File: config.mk
export PLATFORM = asap7
export DESIGN_NAME = tenyr_mem_arb
export DESIGN_NICKNAME = d
export VERILOG_FILES = /design/src/rtl/tenyr_mem_arb.sv
export SDC_FILE = /design/constraint.sdc
export NUM_CORES = 1
export LEC_CHECK = 0
export ABC_AREA = 1
export ABC_CLOCK_PERIOD_IN_PS = 430
export BUFFER_PORTS_ARGS = -buffer_cell BUFx4_ASAP7_75t_R
export CORE_MARGIN = 1.5
export CORE_UTILIZATION = 40
export CORNER = BC
export DETAILED_ROUTE_END_ITERATION = 7
export PLACE_DENSITY = 0.88
export SLEW_MARGIN = 10
export SYNTH_ARGS = -nofsm -noshare
export SYNTH_HDL_FRONTEND = slang
export SYNTH_SLANG_ARGS = --single-unit
File: constraint.sdc
# times in ps, capacitances in fF
create_clock -name clk -period 430 [get_ports clk]
set_input_delay 64.5 -clock clk [delete_from_list [all_inputs] [get_ports clk]]
set_output_delay 64.5 -clock clk [all_outputs]
set_load 0.5 [all_outputs]
File: src/rtl/tenyr_mem_arb.sv
// ============================================================================
// Module   : tenyr_mem_arb
// Purpose  : Two-requester arbiter sharing one single-ported memory bus
//            between the tenyr core data port (m0) and a secondary master
//            (m1). Round-robin or fixed priority on ties, optional bus lock
//            to retain ownership across accesses, and a watchdog that
//            force-completes accesses the memory never finishes.
// Ports    : clk, reset_n          - clock, synchronous active-low reset
//            mX_req/rw/lock/addr/wdata - requester X access request
//            mX_ack/err/rdata      - requester X completion (one-cycle pulse)
//            mem_strobe/rw/addr/wdata - shared memory bus, driven for owner
//            mem_rdata/mem_ready   - memory response
// Revision : 1.0 - initial release
// ============================================================================
`default_nettype none

module tenyr_mem_arb #(
    parameter int ADDR_W  = 32,
    parameter int DATA_W  = 32,
    parameter int RR      = 1,
    parameter int TIMEOUT = 16
) (
    input  logic              clk,
    input  logic              reset_n,
    input  logic              m0_req,
    input  logic              m1_req,
    input  logic              m0_rw,
    input  logic              m1_rw,
    input  logic              m0_lock,
    input  logic              m1_lock,
    input  logic [ADDR_W-1:0] m0_addr,
    input  logic [ADDR_W-1:0] m1_addr,
    input  logic [DATA_W-1:0] m0_wdata,
    input  logic [DATA_W-1:0] m1_wdata,
    output logic              m0_ack,
    output logic              m1_ack,
    output logic              m0_err,
    output logic              m1_err,
    output logic [DATA_W-1:0] m0_rdata,
    output logic [DATA_W-1:0] m1_rdata,
    output logic              mem_strobe,
    output logic              mem_rw,
    output logic [ADDR_W-1:0] mem_addr,
    output logic [DATA_W-1:0] mem_wdata,
    input  logic [DATA_W-1:0] mem_rdata,
    input  logic              mem_ready
);

    localparam logic [1:0] S_IDLE = 2'd0;
    localparam logic [1:0] S_BUSY = 2'd1;
    localparam logic [1:0] S_HOLD = 2'd2;

    // Counter only has to reach TIMEOUT-1; keep at least one bit so the
    // design still elaborates with the watchdog disabled.
    localparam int              WD_W    = (TIMEOUT > 1) ? $clog2(TIMEOUT) : 1;
    localparam bit              WD_EN   = (TIMEOUT != 0);
    localparam logic [WD_W-1:0] WD_LAST = WD_W'((TIMEOUT > 0) ? (TIMEOUT - 1) : 0);

    logic [1:0]      state_q, state_d;
    logic            owner_q, owner_d;
    logic            last_q,  last_d;
    logic [WD_W-1:0] wd_q,    wd_d;

    logic            w_winner;
    logic            w_own_req;
    logic            w_own_lock;
    logic            w_timeout;

    // Tie-break: round-robin grants whoever did not win last time.
    assign w_winner   = (m0_req && m1_req) ? ((RR != 0) ? ~last_q : 1'b0) : m1_req;
    assign w_own_req  = owner_q ? m1_req  : m0_req;
    assign w_own_lock = owner_q ? m1_lock : m0_lock;
    assign w_timeout  = WD_EN && (wd_q == WD_LAST);

    // State register
    always_ff @(posedge clk) begin
        if (!reset_n) begin
            state_q <= S_IDLE;
            owner_q <= 1'b0;
            last_q  <= 1'b1;
            wd_q    <= '0;
        end else begin
            state_q <= state_d;
            owner_q <= owner_d;
            last_q  <= last_d;
            wd_q    <= wd_d;
        end
    end

    // Next-state logic
    always_comb begin
        state_d = state_q;
        owner_d = owner_q;
        last_d  = last_q;
        wd_d    = wd_q;
        case (state_q)
            S_IDLE: begin
                if (m0_req || m1_req) begin
                    state_d = S_BUSY;
                    owner_d = w_winner;
                    last_d  = w_winner;
                    wd_d    = '0;
                end
            end
            S_BUSY: begin
                if (mem_ready) begin
                    state_d = w_own_lock ? S_HOLD : S_IDLE;
                end else if (w_timeout) begin
                    // Forced completion never keeps the bus, lock or not.
                    state_d = S_IDLE;
                end else begin
                    wd_d = wd_q + 1'b1;
                end
            end
            S_HOLD: begin
                // The other requester is deliberately ignored here.
                if (w_own_req) begin
                    state_d = S_BUSY;
                    wd_d    = '0;
                end else if (!w_own_lock) begin
                    state_d = S_IDLE;
                end
            end
            default: state_d = S_IDLE;
        endcase
    end

    // Output logic
    always_comb begin
        mem_strobe = 1'b0;
        mem_rw     = 1'b0;
        mem_addr   = '0;
        mem_wdata  = '0;
        m0_ack     = 1'b0;
        m1_ack     = 1'b0;
        m0_err     = 1'b0;
        m1_err     = 1'b0;
        m0_rdata   = '0;
        m1_rdata   = '0;
        if (state_q == S_BUSY) begin
            mem_strobe = 1'b1;
            mem_rw     = owner_q ? m1_rw    : m0_rw;
            mem_addr   = owner_q ? m1_addr  : m0_addr;
            mem_wdata  = owner_q ? m1_wdata : m0_wdata;
            // Ack fires even if the owner has dropped req mid-access.
            if (mem_ready || w_timeout) begin
                if (owner_q) begin
                    m1_ack   = 1'b1;
                    m1_err   = ~mem_ready;
                    m1_rdata = mem_ready ? mem_rdata : '0;
                end else begin
                    m0_ack   = 1'b1;
                    m0_err   = ~mem_ready;
                    m0_rdata = mem_ready ? mem_rdata : '0;
                end
            end
        end
    end

endmodule

`default_nettype wire

==> flow_metrics.py, run 1 <==
metrics = {
    "synthesis": {
        "synth_comb_area_leader": "simple AND/OR/NAND/NOR gates",
        "synth_seq_cells": 8,
        "synth_warnings": 1,
        "synth_compound_area_share_pct": 31.0,
        "syn-num-nets": 415,
        "ys_seq_area_share_pct": 6.73,
        "yosys.area_share.simple_pct": 47.5,
        "synth_xor_area_share_pct": 0.463,
        "syn_inst": 246,
        "synth.distinct_cells": 23,
        "syn_area_per_cell_sq_um": 0.141,
        "synthAdderAreaFrac_pct": 0,
        "syn_area_sq_um": 34.6,
    },
    "min_path": {
        "holdPathStages": 3,
        "hold_path_class": "register to register",
        "min_from": "last_q",
        "min_to": "last_q",
    },
    "sta": {
        "period_share_pct": 74.4,
        "rsz0062_at_grt": "no",
        "maxSlewHeadroom_pct": 46.4,
        "postLayoutSetupSlackWorst_ps": 110,
        "min_period_ps": 320,
        "fmax_ghz": 3.13,
        "hold_violations": 0,
        "tightest_slew_ps": 171,
        "finalMaxSlewViolations": 0,
        "setup_viol": 0,
        "fin_setup_tns_ps": 0,
        "skew_ps": 1.45,
    },
    "clock_tree": {
        "cts_tree": "built",
        "cts_buffers": 3,
        "cts_resized": 0,
        "cts.sinks": 8,
        "ctsHoldBuffers": 0,
        "root_buffer": "BUFx2",
        "clk_pin_slew_ps": 12,
        "cts_setup_buffers": 0,
        "clockBufferDepth": 2,
        "clk_latency_ps": 28,
        "h-tree-depth": 1,
    },
    "setup_path": {
        "cpMaxStageDelayCell": "DFFHQNx1",
        "cpMostUsedCell": "AND3x4",
        "critPathLaunchType": "register",
        "crit_path_cell_trace": "INVx6, AND3x4, AND3x4, BUFx4",
        "r2r_start": "state_q[0]",
        "max_stage_delay_ps": 64,
        "endpoint_kind": "output port",
        "worstPathRequired_ps": 366,
        "cp_max_fo": 98,
        "crit_type": "register to output port",
        "worst-r2r-setup-slack_ps": 263,
        "r2r_end": "wd_q[0]",
        "rr_worst_depth": 6,
        "arrival_ps": 255,
    },
    "drt": {
        "first_pass_iters": 2,
        "wl_per_cell_um": 2.62,
        "drc_errors": 0,
        "detail-route-antenna-nets": 0,
        "drtIter0Drc": 63,
        "num_vias": 3749,
        "via_per_inst": 6.35,
        "wl_um": 1550,
    },
    "floorplan": {
        "die_area_sq_um": 151,
        "die_w_um": 12.3,
        "start_util_pct": 40.6,
        "pin_count": 303,
        "rows": 34,
        "core-area_sq_um": 85.3,
        "die_h_um": 12.3,
    },
    "power_and_ir_drop": {
        "leakage_nw": 44.5,
        "power_frac_clock_pct": 8.5,
        "intPower_w": 0.000159,
        "seqPwrFrac_pct": 14.3,
        "power_density_mw_per_mm2": 3630,
        "p_sw_share_pct": 31.4,
        "pwr-share-comb_pct": 77.2,
        "switchingPower_w": 0.0000727,
        "peakVddDrop_mv": 1.35,
    },
    "cells_and_area": {
        "nNetsFinal": 693,
        "final_layout_size_suffix_gt1_share_pct": 73.6,
        "area_growth_pct": 84.4,
        "diodes": 0,
    },
    "flow_run": {
        "maxCapViolCount": 0,
    },
    "grt": {
        "grt_overflow": 0,
        "grt_max_degree": 99,
        "grt_usage_pct": 11.9,
        "grt_pass1_vias": 3928,
        "grt_pass1_wl_um": 2240,
    },
    "run_status": {
        "status": "complete, no violations",
    },
    "placed_design": {
        "gp_congestion": 0.642,
        "place_hpwl_um": 1380,
        "io_buffers": 302,
        "pre_cts_slack_ps": 144,
    },
}
-- cell usage after synthesis (all sizes together) --
master   n  share of area, %
OA211    1              0.34
AO21     3              0.76
NOR2    16               4.5
INV     22               3.4
NAND3    3               1.4
AND3    69                38
NAND2    8               2.0
DFFHQN   8               6.7
XOR2     1              0.46
OAI21    6               2.0
AOI21    8               2.7
OA21     2              0.59
AO22    65                25
BUF     29                11
AND2     5               1.3
-- worst max-delay path: cells and delay by family, from the launching register on --
| kind | cells | cell delay (ps) |
|---|---|---|
| buffers and inverters | 2 | 33 |
| DFF | 1 | 64 |
| and+or+nand+nor | 2 | 98 |
-- cell type report --
class	instances	area [sq um]
fill	410	21.4
timing repair buffer	302	30.8
inverter	22	1.17
clock buffer	3	0.219
multi-input combinational	187	27.4
sequential	8	2.33
tap	68	1.98
-- per-stage QoR --
stage	std cells	util, %	total power, W	hold WS, ps	cell area (sq um)
3_3_place_gp	587	74.7	0.000212	45.5	63.7
2_1_floorplan	246	-	0.000113	44.3	34.6
3_5_place_dp	587	74.7	0.000214	45.8	63.7
5_1_grt	590	74.9	0.000240	47.2	63.9
4_1_cts	590	74.9	0.000233	46.3	63.9
6_report	590	74.9	0.000232	46.0	63.9
-- cells in the final DEF (no fill, tap or decap) --
cell	instances
BUFx4	302
AO22x1	65
AND3x4	62
INVx1	17
NOR2x1	13
NAND2x1	8
AOI21x1	8
DFFHQNx1	8
AND3x1	7
OAI21x1	6
AND2x2	5
NOR2x2	3
AO21x1	3
NAND3x1	3
BUFx2	3
OA21x2	2
INVx4	2
INVx3	1
INVx6	1
INVx2	1
XOR2x2	1
OA211x2	1
-- how the worst max path moves through the flow --
stage | start | end | slack (ps) | cells past startpoint
floorplan | owner_q | m1_rdata[10] | 227 | 5
global placement | mem_ready | m1_err | 148 | 6
detailed placement | mem_ready | m0_err | 144 | 6
CTS | state_q[0] | m1_rdata[30] | 123 | 4
global route | state_q[0] | m1_rdata[27] | 105 | 4
finish | state_q[0] | m1_rdata[20] | 110 | 4
-- state kept, by name, indices dropped and copies added, names as in the netlist --
| name | count |
|---|---|
| last_q | 1 |
| owner_q | 1 |
| state_q | 2 |
| wd_q | 4 |
-- per-layer routing --
metal,up-vias,track usage [%],routed length (um),share of wire (%)
M1,1462,-,-,-
M2,1752,17.9,415,27
M3,388,20.7,585,38
M4,147,13.8,362,23
M5,0,7.22,183,12
M6,0,0,0,0
M7,-,0,0,0
-- power groups by stage --
stage / combinational (W) / sequential [W] / clock, W
after floorplan: 0.0000809 / 0.0000323 / 0
after global placement: 0.000178 / 0.0000339 / 0
after detailed placement: 0.000180 / 0.0000339 / 0
after CTS: 0.000180 / 0.0000331 / 0.0000195
after global routing: 0.000186 / 0.0000332 / 0.0000208
final: 0.000179 / 0.0000331 / 0.0000198
-- cell families after synthesis --
family                    after synthesis
DFF                                     8
buffers and inverters                  51
xor gates and xnor gates                1
AOI/OAI and AO/OA                      85
and+or+nand+nor                       101
No activity file was read; power rests on OpenSTA's default activity.
==> run 2, diff against run 1 <==
Settings changed: ABC_CLOCK_PERIOD_IN_PS 430 to 320, CORE_UTILIZATION 40 to 37, PLACE_DENSITY 0.88 to 0.82.
Clock period 430 ps to 320 ps, I/O delays scaled along.
==> flow_metrics.py, run 2 (synthesis gave the netlist of run 1 again) <==
metrics = {
    "run_status": {
        "status": "complete, no violations",
    },
    "cells_and_area": {
        "top_register": "wd_q",
        "reg.largest.list": "wd_q: 4 flops, state_q: 2 flops",
        "diodes": 0,
        "nNetsFinal": 700,
        "final_common_cell": "BUFx4",
        "area_growth_pct": 87.0,
        "largest_reg_flops": 4,
        "final_layout_size_suffix_gt1_share_pct": 73.9,
        "fin_cells": 599,
        "mostFrequentLayoutCells": "BUFx4 (302), AO22x1 (65), AND3x4 (62), INVx1 (17), NOR2x1 (13)",
    },
    "drt": {
        "first_pass_iters": 4,
        "detail-route-antenna-nets": 0,
        "wl_per_cell_um": 2.68,
        "drc_errors": 0,
        "num_vias": 3880,
        "drtIter0Drc": 89,
        "wl_um": 1600,
        "via_per_inst": 6.48,
    },
    "setup_path": {
        "critPathLaunchType": "register",
        "crit_end": "mem_wdata[3]",
        "arrival_ps": 245,
        "cp_max_fo": 39,
        "critPathLaunch": "state_q[0]",
        "endpoint_kind": "output port",
        "rr_worst_depth": 6,
        "crit_type": "register to output port",
        "worst-r2r-setup-slack_ps": 150,
        "r2r_start": "state_q[0]",
        "worstPathRequired_ps": 272,
        "r2r_end": "wd_q[1]",
    },
    "clock_tree": {
        "cts_tree": "built",
        "cts_setup_buffers": 0,
        "clockBufferDepth": 2,
        "cts_buffers": 3,
        "root_buffer": "BUFx2",
        "h-tree-depth": 1,
        "clk_pin_slew_ps": 12,
        "cts_resized": 0,
        "cts.sinks": 8,
        "clk_latency_ps": 28,
        "ctsHoldBuffers": 0,
    },
    "power_and_ir_drop": {
        "leakage_nw": 45.3,
        "power_density_mw_per_mm2": 4840,
        "power_w": 0.000313,
        "peakVddDrop_mv": 1.61,
    },
    "sta": {
        "fin_setup_tns_ps": 0,
        "maxSlewHeadroom_pct": 71.2,
        "fmax_ghz": 3.42,
        "min_period_ps": 293,
        "skew_ps": 1.72,
        "period_share_pct": 91.4,
        "hold_violations": 0,
        "tightest_slew_ps": 92.1,
        "rsz0062_at_grt": "no",
        "setup_viol": 0,
        "finalMaxSlewViolations": 0,
    },
    "grt": {
        "grt_usage_pct": 11.6,
        "grt_max_degree": 40,
        "grt_pass1_wl_um": 2340,
        "grt_overflow": 0,
        "grt_pass1_vias": 3965,
    },
    "floorplan": {
        "start_util_pct": 38.1,
        "die_w_um": 12.7,
        "die_h_um": 12.7,
        "rows": 35,
        "pin_count": 303,
        "core-area_sq_um": 90.8,
        "die_area_sq_um": 161,
    },
    "placed_design": {
        "place_inst": 596,
        "io_buffers": 302,
        "gp_congestion": 0.718,
        "place_hpwl_um": 1460,
    },
    "min_path": {
        "hold_path_class": "primary input to register",
    },
    "flow_run": {
        "maxCapViolCount": 0,
    },
}
==> run 2: cell count changes in the layout (fill, tap and decap cells not counted) <==
cell	previous run	this run
BUFx3	0	3
BUFx6f	0	4
==> run 2: worst max-delay path, stage by stage, from the launching register on <==
cell	delay, ps
DFFHQNx1	67
INVx6	12
AND3x4	32
BUFx6f	33
AO22x1	29
BUFx4	19
==> run 2: through the flow <==
stage / setup WS, ps / hold slack, ps / cell area [sq um] / utilization (%)
after global routing: 20.3 / 32.2 / 64.8 / 71.3
after floorplan: 134 / 43.7 / 34.6 / -
final: 27.5 / 33.5 / 64.8 / 71.3
after global placement: 73.9 / 45.7 / 64.6 / 71.1
after CTS: 39.1 / 33.2 / 64.8 / 71.3
after detailed placement: 70.6 / 48.1 / 64.6 / 71.1
==> run 2: report_power, final <==
part,internal (W),total [W],switching (W)
Combinational,0.000163,0.000244,0.0000811
Clock,0.0000126,0.0000253,0.0000127
Sequential,0.0000406,0.0000445,0.00000392
Total,0.000216,0.000313,0.0000977
==> run 2: area by class of cell <==
cell class              instances  area, sq um
repair buffers                309         31.7
multi-input cells             187         27.4
fillers                       499         26.0
flip-flops and latches          8         2.33
well taps                      70         2.04
inverters                      22         1.17
clock buffers                   3        0.219
==> run 2: routing by layer <==
layer | vias to the layer above | GRT usage [%] | wire length [um]
M7 | - | 0 | 0
M6 | 0 | 0 | 0
M5 | 0 | 5.88 | 144
M4 | 142 | 12.8 | 355
M3 | 401 | 21.8 | 670
M2 | 1861 | 17.3 | 433
M1 | 1476 | - | -
==> run 2: worst min-delay path by stage <==
stage | from | to | slack (ps) | cells after the start
2_1_floorplan | reset_n | last_q | 44 | 1
3_3_place_gp | last_q | last_q | 46 | 3
3_5_place_dp | last_q | last_q | 48 | 3
4_1_cts | reset_n | last_q | 33 | 2
5_1_grt | reset_n | last_q | 32 | 2
6_report | reset_n | last_q | 34 | 2
==> run 3, diff against run 2 <==
Settings changed: CORE_MARGIN 1.5 to 2.
==> flow_metrics.py, run 3 (synthesis gave the netlist of run 1 again) <==
metrics = {
    "power_and_ir_drop": {
        "peakVddDrop_mv": 1.58,
        "power_density_mw_per_mm2": 4870,
        "seqPwrFrac_pct": 14.1,
        "switchingPower_w": 0.0000994,
        "p_sw_share_pct": 31.6,
        "intPower_w": 0.000215,
        "pwr-share-comb_pct": 77.6,
        "power_frac_clock_pct": 8.3,
        "leakage_nw": 45.2,
    },
    "clock_tree": {
        "clk_pin_slew_ps": 12,
        "root_buffer": "BUFx2",
        "cts_buffers": 3,
        "cts.sinks": 8,
        "clockBufferDepth": 2,
        "ctsHoldBuffers": 0,
        "cts_tree": "built",
        "cts_setup_buffers": 0,
        "cts_resized": 0,
        "h-tree-depth": 1,
        "clk_latency_ps": 28,
    },
    "grt": {
        "grt_use_m4_pct": 14.3,
        "grt_max_degree": 66,
        "grt_overflow": 0,
        "busiest_layer": "M2",
        "grt_pass1_vias": 3872,
        "use_m3_pct": 17.1,
        "grt_usage_pct": 10.9,
        "grtUsagem2_pct": 17.7,
        "grt_pass1_wl_um": 2460,
    },
    "sta": {
        "tightest_slew_ps": 109,
        "hold_violations": 0,
        "period_share_pct": 93.2,
        "fin_setup_tns_ps": 0,
        "min_period_ps": 298,
        "postLayoutSetupSlackWorst_ps": 21.8,
        "finalMaxSlewViolations": 0,
        "rsz0062_at_grt": "no",
        "setup_viol": 0,
        "skew_ps": 1.79,
        "fmax_ghz": 3.35,
        "timing.hold.ws_ps": 32.8,
        "maxSlewHeadroom_pct": 66.0,
    },
    "drt": {
        "first_pass_iters": 4,
        "via_per_inst": 6.40,
        "num_vias": 3825,
        "wl_um": 1770,
        "drtIter0Drc": 78,
        "detail-route-antenna-nets": 0,
        "wl_per_cell_um": 2.96,
        "drc_errors": 0,
    },
    "cells_and_area": {
        "final_common_cell": "BUFx4",
        "reg.largest.list": "wd_q: 4 flops, state_q: 2 flops",
        "nFillCells": 454,
        "mostFrequentLayoutCells": "BUFx4 (302), AO22x1 (65), AND3x4 (62), INVx1 (17), NOR2x1 (13)",
        "area_growth_pct": 86.6,
        "largest_reg_flops": 4,
        "fin_cells": 598,
        "diodes": 0,
        "final_layout_size_suffix_gt1_share_pct": 73.9,
        "nNetsFinal": 699,
        "top_register": "wd_q",
    },
    "setup_path": {
        "r2r_start": "state_q[0]",
        "arrival_ps": 250,
        "crit_end": "mem_addr[27]",
        "r2r_end": "wd_q[1]",
        "worst-r2r-setup-slack_ps": 150,
        "cp_max_fo": 41,
        "rr_worst_depth": 6,
        "critPathLaunchType": "register",
        "crit_type": "register to output port",
        "endpoint_kind": "output port",
        "worstPathRequired_ps": 272,
        "critPathLaunch": "state_q[0]",
    },
    "floorplan": {
        "core-area_sq_um": 90.8,
        "pin_count": 303,
        "die_area_sq_um": 187,
        "die_w_um": 13.7,
        "start_util_pct": 38.1,
        "die_h_um": 13.7,
        "rows": 35,
    },
    "placed_design": {
        "gp_congestion": 0.613,
        "pre_cts_slack_ps": 65.9,
        "place_inst": 595,
        "place_hpwl_um": 1620,
        "io_buffers": 302,
    },
    "run_status": {
        "status": "complete, no violations",
    },
    "flow_run": {
        "maxCapViolCount": 0,
    },
    "min_path": {
        "hold_path_class": "primary input to register",
    },
}
==> run 3: cell count changes in the layout (fill, tap and decap cells not counted), sizes merged <==
| cell | previous run | this run |
|---|---|---|
| BUF | 312 | 311 |
==> run 3: worst min path at each step <==
| stage | startpoint | endpoint | slack, ps | cells past startpoint |
|---|---|---|---|---|
| floorplan | reset_n | last_q | 44 | 1 |
| global placement | last_q | last_q | 46 | 3 |
| detailed placement | last_q | last_q | 46 | 3 |
| CTS | reset_n | last_q | 32 | 2 |
| global route | reset_n | last_q | 32 | 2 |
| finish | reset_n | last_q | 33 | 2 |
==> run 3: worst max-delay path, stage by stage, from the launching register on <==
cell	delay [ps]
DFFHQNx1	67
INVx6	12
AND3x4	31
BUFx6f	35
AO22x1	24
BUFx4	19
==> run 3: layout make-up <==
class                   count  area, sq um  share of cell area [%]
inverters                  22         1.17                    1.80
flip-flops and latches      8         2.33                    3.61
multi-input cells         187         27.4                    42.3
repair buffers            308         31.5                    48.8
well taps                  70         2.04                    3.16
clock buffers               3        0.219                   0.338
==> run 3: power groups by stage <==
stage | registers (W) | clock network (W) | logic [W]
floorplan | 0.0000435 | 0 | 0.000109
global placement | 0.0000455 | 0 | 0.000244
detailed placement | 0.0000456 | 0 | 0.000245
CTS | 0.0000445 | 0.0000261 | 0.000246
global route | 0.0000446 | 0.0000278 | 0.000254
finish | 0.0000445 | 0.0000260 | 0.000244
==> run 3: layer usage <==
layer  vias up  wire, um  part of all wire [%]
M5           0       200                    11
M2        1814       497                    28
M6           0         0                     0
M3         411       608                    34
M7           -         0                     0
M1        1474         -                     -
M4         126       461                    26
==> run 3: stage by stage <==
stage / cell area, sq um / utilization (%) / power [W]
after floorplan: 34.6 / - / 0.000152
after global placement: 64.4 / 70.9 / 0.000289
after detailed placement: 64.4 / 70.9 / 0.000291
after CTS: 64.6 / 71.2 / 0.000316
after global routing: 64.6 / 71.2 / 0.000326
final: 64.6 / 71.2 / 0.000315
